File: src/rtl/regfile_pkg.sv
// Shared defaults and register-index type for the register file with scoreboard.
package regfile_pkg;

  localparam int DEF_DATA_W = 32;
  localparam int DEF_ADDR_W = 5;
  localparam int DEF_NUM_RD = 3;

  typedef logic [DEF_ADDR_W-1:0] reg_idx_t;

endpackage

File: src/rtl/reg_scoreboard.sv
// Pending-write scoreboard: one bit per register, set on issue, cleared on writeback or flush.
module reg_scoreboard
  import regfile_pkg::*;
#(
  parameter int ADDR_W = DEF_ADDR_W,
  parameter int DEPTH  = 2**ADDR_W
)(
  input  logic              clock,
  input  logic              reset_n,
  input  logic              issue_valid,
  input  logic [ADDR_W-1:0] issue_dest,
  input  logic              wb_valid,
  input  logic [ADDR_W-1:0] wb_addr,
  input  logic              flush,
  output logic              issue_ready,
  output logic [DEPTH-1:0]  pending
);

  logic [DEPTH-1:0] r_pending;
  logic [DEPTH-1:0] w_pending_next;
  logic             w_issue_fire;

  // A writeback to the same destination frees the slot this cycle, so a re-issue is allowed.
  assign issue_ready  = !flush &&
                        ((issue_dest == '0) || !r_pending[issue_dest] ||
                         (wb_valid && (wb_addr == issue_dest)));
  assign w_issue_fire = issue_valid && issue_ready && (issue_dest != '0);

  always_comb begin
    w_pending_next = r_pending;
    if (flush) begin
      w_pending_next = '0;
    end else begin
      if (wb_valid) w_pending_next[wb_addr] = 1'b0;
      // Set after clear: a same-edge issue keeps the register pending.
      if (w_issue_fire) w_pending_next[issue_dest] = 1'b1;
    end
    w_pending_next[0] = 1'b0;
  end

  always_ff @(posedge clock or negedge reset_n) begin
    if (!reset_n) r_pending <= '0;
    else          r_pending <= w_pending_next;
  end

  assign pending = r_pending;

endmodule

File: src/rtl/regfile_scoreboard.sv
// Multi-port register file with pending-write scoreboard; r0 is hardwired zero.
// Optional same-cycle writeback forwarding to read ports: define REGFILE_BYPASS_EN.
module regfile_scoreboard
  import regfile_pkg::*;
#(
  parameter int DATA_W = DEF_DATA_W,
  parameter int ADDR_W = DEF_ADDR_W,
  parameter int NUM_RD = DEF_NUM_RD
)(
  input  logic                     clock,
  input  logic                     reset_n,
  input  logic [NUM_RD*ADDR_W-1:0] rd_addr,
  output logic [NUM_RD*DATA_W-1:0] rd_data,
  output logic [NUM_RD-1:0]        rd_busy,
  input  logic                     issue_valid,
  input  logic [ADDR_W-1:0]        issue_dest,
  output logic                     issue_ready,
  input  logic                     wb_valid,
  input  logic [ADDR_W-1:0]        wb_addr,
  input  logic [DATA_W-1:0]        wb_data,
  input  logic                     flush
);

  localparam int DEPTH = 2**ADDR_W;

  logic [DATA_W-1:0] r_regs [DEPTH];
  logic [DEPTH-1:0]  w_pending;

  // Async clear of the whole array rules out block RAM; these are plain flops.
  always_ff @(posedge clock or negedge reset_n) begin
    if (!reset_n) begin
      for (int i = 0; i < DEPTH; i++) r_regs[i] <= '0;
    end else if (wb_valid && (wb_addr != '0)) begin
      r_regs[wb_addr] <= wb_data;
    end
  end

  reg_scoreboard #(
    .ADDR_W (ADDR_W),
    .DEPTH  (DEPTH)
  ) u_scoreboard (
    .clock       (clock),
    .reset_n     (reset_n),
    .issue_valid (issue_valid),
    .issue_dest  (issue_dest),
    .wb_valid    (wb_valid),
    .wb_addr     (wb_addr),
    .flush       (flush),
    .issue_ready (issue_ready),
    .pending     (w_pending)
  );

  generate
    for (genvar gi = 0; gi < NUM_RD; gi++) begin : g_rd
      logic [ADDR_W-1:0] w_addr;
      assign w_addr = rd_addr[gi*ADDR_W +: ADDR_W];
`ifdef REGFILE_BYPASS_EN
      logic w_hit;
      assign w_hit = wb_valid && (wb_addr == w_addr) && (w_addr != '0);
      assign rd_data[gi*DATA_W +: DATA_W] = w_hit ? wb_data : r_regs[w_addr];
      assign rd_busy[gi]                  = w_hit ? 1'b0 : w_pending[w_addr];
`else
      assign rd_data[gi*DATA_W +: DATA_W] = r_regs[w_addr];
      assign rd_busy[gi]                  = w_pending[w_addr];
`endif
    end
  endgenerate

endmodule

File: config.mk
export PLATFORM = asap7
export DESIGN_NAME = regfile_scoreboard
export DESIGN_NICKNAME = d
export VERILOG_FILES = /design/src/rtl/regfile_pkg.sv /design/src/rtl/reg_scoreboard.sv /design/src/rtl/regfile_scoreboard.sv
export SDC_FILE = /design/constraint.sdc
export NUM_CORES = 2
export LEC_CHECK = 0
export ABC_AREA = 1
export BUFFER_PORTS_ARGS = -buffer_cell BUFx2_ASAP7_75t_R
export CORE_MARGIN = 1
export CORE_UTILIZATION = 55
export CORNER = TC
export CTS_CLUSTER_DIAMETER = 25
export DETAILED_ROUTE_END_ITERATION = 12
export GPL_ROUTABILITY_DRIVEN = 0
export HOLD_SLACK_MARGIN = 3.0
export PLACE_DENSITY_LB_ADDON = 0.1
export RECOVER_POWER = 25
export SYNTH_ARGS = -nofsm -noshare
export SYNTH_HDL_FRONTEND = slang
export SYNTH_SLANG_ARGS = --single-unit
File: constraint.sdc
# times in ps, capacitances in fF
create_clock -name clock -period 305 [get_ports clock]
set_input_delay 45.75 -clock clock [delete_from_list [all_inputs] [get_ports clock]]
set_output_delay 45.75 -clock clock [all_outputs]
set_load 1 [all_outputs]
Yosys cells after proc, flatten, opt, wreduce, memory -nomap -nowiden
Index checks and enable logic that the tools add are counted.
- word-level logic and storage cells: 96
- flip-flop bits (word level): 1055
- input port bits: 62
- output and inout bits: 100
- muxes and demuxes: 28
- equal/unequal tests: 1
- bitwise logic cells: 7
- $lt $le $gt $ge: 12
- reductions and logical operators: 15
- operators with widths (cell ; number):
    $bwmux W1024 ; 1
    $bmux W32 S5 ; 3
    $mux W32 ; 11
    $demux W32 S5 ; 1
    $and A32 B32 Y32 ; 1
    $not A32 Y32 ; 1
    $or A32 B32 Y32 ; 1
    $lt A5 B6 Y1 const B ; 5
    $ge A6 B6 Y1 const B ; 4
    $not A5 Y6 ; 4
    $bmux W1 S5 ; 4
    $demux W1 S5 ; 2
    $ge A5 B1 Y1 const B ; 2
    $reduce_bool A5 Y1 ; 2
    $logic_and A1 B1 Y1 ; 8
    $lt A6 B1 Y1 const B ; 1
    $mux W1 ; 6
    $eq A5 B5 Y1 ; 1
    $logic_not A5 Y1 ; 1
    $logic_not A1 Y1 ; 2
    $logic_or A1 B1 Y1 ; 2

Depth between registers and ports, before layout
- depth in word-level cells: 11
- mapped depth: 12
- mapped depth without buffers: 10

Modules after synthesis
Synthesis repeated with hierarchy kept, for this count alone.
- cell total of the unflattened synthesis: 11093
- area total of the unflattened synthesis: 1364.863 µm²
- by module, submodules not included (module ; area an instance (µm²) ; cells an instance ; sequential area each (µm²) ; times used):
    regfile_scoreboard ; 1324.433 ; 10785 ; 376.047 ; 1
    reg_scoreboard ; 40.430 ; 308 ; 11.751 ; 1

Worst setup path before layout
OpenSTA, ideal clock, no wires.
- kind: input port to output port
- from: in rd_addr[10]
- to: out rd_data[65]
- arrival: 268.9 ps
- data required time: 259.2 ps
- buffers on the path: 4
- slack: -9.6 ps
- stages: 10
- cell sequence: BUFx3 INVx3 BUFx3 BUFx4f BUFx3 NAND2x1 OA211x2 AOI211x1 OAI22x1 AO21x1
- longest elaborated chain between the ends: 4
- ends and longest elaborated chain (element ; line ; RTL):
    start: declaration ; regfile_scoreboard.sv:12 ; input logic [NUM_RD*ADDR_W-1:0] rd_addr,
    $not A5 Y6 (not written as such) ; regfile_scoreboard.sv:63 ; assign rd_data[gi*DATA_W +: DATA_W] = r_regs[w_addr];
    $bmux W32 S5 ; regfile_scoreboard.sv:63 ;
    $mux W32 (not written as such) (2 in series) ; regfile_scoreboard.sv:63 ;
    end: declaration ; regfile_scoreboard.sv:13 ; output logic [NUM_RD*DATA_W-1:0] rd_data,
No other way between the ends. The select of a mux whose other input is x is not followed.

Worst setup path in the final report
- from: reg r_regs[766] in the netlist's numbering
- to: out rd_data[94]
- longest elaborated chain between the ends: 3
- ends and longest elaborated chain (element ; line ; RTL):
    start: declaration ; regfile_scoreboard.sv:26 ; logic [DATA_W-1:0] r_regs [DEPTH];
    start signal: indexed assignment ; regfile_scoreboard.sv:34 ; r_regs[wb_addr] <= wb_data;
    $bmux W32 S5 ; regfile_scoreboard.sv:63 ;
    $mux W32 (not written as such) (2 in series) ; regfile_scoreboard.sv:63 ;
No other way between the ends. The select of a mux whose other input is x is not followed.

==> results.yml <==
outcome:
  status: "finished with violations"
  violations: "max-slew violations, negative setup slack"
synthesis:
  synth_cell_types: 33
  ys_ff_latch: 1023
  synth_area_leaders: "DFFASRHQNx1, AO21x1, NAND2x1, OA21x2, BUFx2"
  synthCells: 9345
  avgSynthCellArea_um2: 0.121
  yosysTopAreaCell: "DFFASRHQNx1"
  yosysSeqAreaShare_pct: 34.2
  netlist_area_mm2: 0.00113
  synth_top_area_share_pct: 34.2
  yosysWarningCount: 1
setup_path:
  worst_ep_arrival_time_ps: 383
  worstSetupPathType: "reg2out"
  endpoint_kind: "output pin"
  cp-start-kind: "flop"
  crit_required_ps: 259
  crit_fanout: 4
die:
  io_pins: 162
  dieArea_mm2: 0.00225
  die_h_um: 47.4
  fp.dieW_um: 47.4
  initial_core_util_pct: 55.5
  core_area_mm2: 0.00205
  rows: 167
global_routing:
  grt_pass1_vias: 85900
  grt_first_pass_wirelength_mm: 58.2
  grt.overflow.total: 0
  grt_max_degree: 64
  grt_util_all_layers_pct: 21.6
timing:
  finalCriticalPeriod_ps: 429
  setup_tns_ps: -10385
  hold_viol: 0
  worst_slew_pin_slew_ps: 378
  setup_ws_ps: -124
  slew-limit-headroom_pct: -18.0
  setup_viol: 131
  maxSlewViolCount: 41
  fin_skew_ps: 11.1
  period_share_pct: 141
  rsz0062_at_grt: "yes"
  fmax_mhz: 2330
worst_hold_path:
  holdCritPathClass: "in2reg"
drt:
  dr.pass1.iters: 5
  drt_iter0_markers: 3405
  wl_mm: 42.3
  drt_drc_violations_left: 0
  viasPerCell: 9.06
  vias: 104000
  postRouteAntennaNets: 0
  routedWlPerCell_um: 3.70
final_layout:
  finalNonFillerCells: 11400
  layout-drive-gt1-share_pct: 26.5
  num-nets-final: 11000
  syn2layout_area_growth_pct: 16.5
  antenna_cells: 0
  fillers: 11100
clock_network:
  htreeDepth: 2
  clk_pin_slew_ps: 20
  cts_buffers: 60
  cts.sinks: 1023
  cts_tree: "done"
  clk_latency_ps: 108
  root_buffer: "BUFx16f"
  cts.path.max_buffers: 3
run:
  cap_viol_max_count: 0
pwr:
  p_leak_nw: 1040
  irDropWorstVdd_mv: 6.61
  power_mw: 14.2
  p_per_area_mw_per_mm2: 10800
place:
  hpwlAfterDp_mm: 29.5
  portBuffers: 161
  place_inst: 11100
-- kinds of logic (layout without fill, tap and decap cells) --
kind of cell / after synthesis / after routing / share of synthesized area, %
AOI/OAI and AO/OA: 4421 / 4421 / 37.7
DFF: 1023 / 1023 / 34.2
other: 1 / 1023 / 0.00386
xor gates and xnor gates: 5 / 5 / 0.0707
buffers and inverters: 1268 / 1923 / 7.55
and+or+nand+nor: 2627 / 2627 / 20.5
-- metal layers --
layer	up-vias	share of wire [%]	routed length (µm)	global-route usage (%)
M1	34200	-	-	-
M2	56300	28	11700	47.9
M3	11800	46	19500	42.0
M4	1200	21	8760	9.63
M5	75	5.3	2220	6.82
M6	4	0.29	123	0.352
M7	-	0.071	30	0.132
-- Yosys cell counts, drive strengths merged --
cell type,count
AO21,2829
NAND2,1924
DFFASRHQN,1023
OA21,986
BUF,959
NOR2,415
INV,309
AND2,142
AO221,131
AOI21,118
AND3,111
AO32,99
OA211,73
OAI22,69
OAI21,68
AOI211,48
NAND3,31
XOR2,4
OR2,2
AND4,1
NOR3,1
TIEHI,1
XNOR2,1
-- final timing paths --
kind | startpoint | cells after the start | slack (ps) | to
max | r_regs[766] | 9 | -124 | rd_data[94]
min | wb_data[3] | 3 | 13 | r_regs[323]
max reg2reg | u_scoreboard.pending[12] | 13 | -24 | u_scoreboard.pending[5]
min reg2reg | u_scoreboard.pending[14] | 2 | 72 | u_scoreboard.pending[14]
max in group asynchronous | reset_n | 4 | 5 | r_regs[819]
min in group asynchronous | reset_n | 4 | 131 | r_regs[396]
-- worst max-delay path: stages (launching register included) --
cell and delay (ps):
DFFASRHQNx1 81, BUFx3 32, NAND2x2 12, NAND2x1 10, AO21x1 21, AO21x1 21, AO21x1 20, AO21x1 24
OAI21x1 19, BUFx3 28
-- report_power, final --
| group | leakage, nW | total [mW] | internal, mW | switching [mW] |
|---|---|---|---|---|
| clock network | 49.5 | 3.74 | 2.13 | 1.61 |
| registers | 191 | 5.43 | 4.51 | 0.919 |
| logic | 804 | 5.07 | 2.70 | 2.37 |
| total | 1040 | 14.2 | 9.34 | 4.90 |
-- flip-flops by register name, indices dropped and copies added (netlist names) --
register              flops
u_scoreboard.pending     31
r_regs                  992
-- metrics by stage --
stage | util, % | area (µm²) | worst slack, ps | hold slack, ps
floorplan | - | 1180 | -2.49 | 24.6
detailed placement | 62.0 | 1270 | -90.8 | 60.0
CTS | 64.4 | 1320 | -137 | 3.07
finish | 64.6 | 1320 | -124 | 13.3
global route | 64.6 | 1320 | -133 | 7.75
global placement | 62.0 | 1270 | -91.0 | 59.6
-- what timing repair did --
action / CTS / global route
setup buffers: 98 / 41
hold endpoints to repair: 616 / 0
setup endpoints to repair: 100 / 113
pin swaps: 361 / 96
gates cloned: 0 / 1
hold buffers: 47 / 0
resized for setup: 192 / 31
-- cells in the final DEF (no fill, tap or decap), types with 15 or more instances in the layout --
| cell type | n |
|---|---|
| AO32x1 | 99 |
| OAI22x1 | 69 |
| AO21x1 | 2788 |
| NAND2x1 | 1906 |
| OAI21x1 | 68 |
| BUFx24 | 64 |
| INVx1 | 284 |
| DFFASRHQNx1 | 1023 |
| AO21x2 | 41 |
| TIEHIx1 | 1023 |
| BUFx3 | 852 |
| INVx3 | 17 |
| OA21x2 | 986 |
| BUFx6f | 493 |
| NAND3x2 | 16 |
| BUFx10 | 29 |
| AND2x2 | 142 |
| AOI211x1 | 48 |
| NAND2x2 | 18 |
| BUFx2 | 122 |
| OA211x2 | 73 |
| AO221x1 | 131 |
| AND3x1 | 111 |
| NOR2x1 | 415 |
| NAND3x1 | 15 |
| AOI21x1 | 118 |
-- final cells by class --
type,count,area [µm²],area share (%)
Sequential cell,1023,388,29.3
Multi-Input combinational cell,7053,664,50.3
Timing Repair Buffer,1505,165,12.5
Inverter,309,14.7,1.11
Tap cell,418,12.2,0.922
Tie cell,1023,44.7,3.39
Clock inverter,34,4.56,0.345
Clock buffer,75,28.2,2.13
Power figures use the tool's default switching activity.
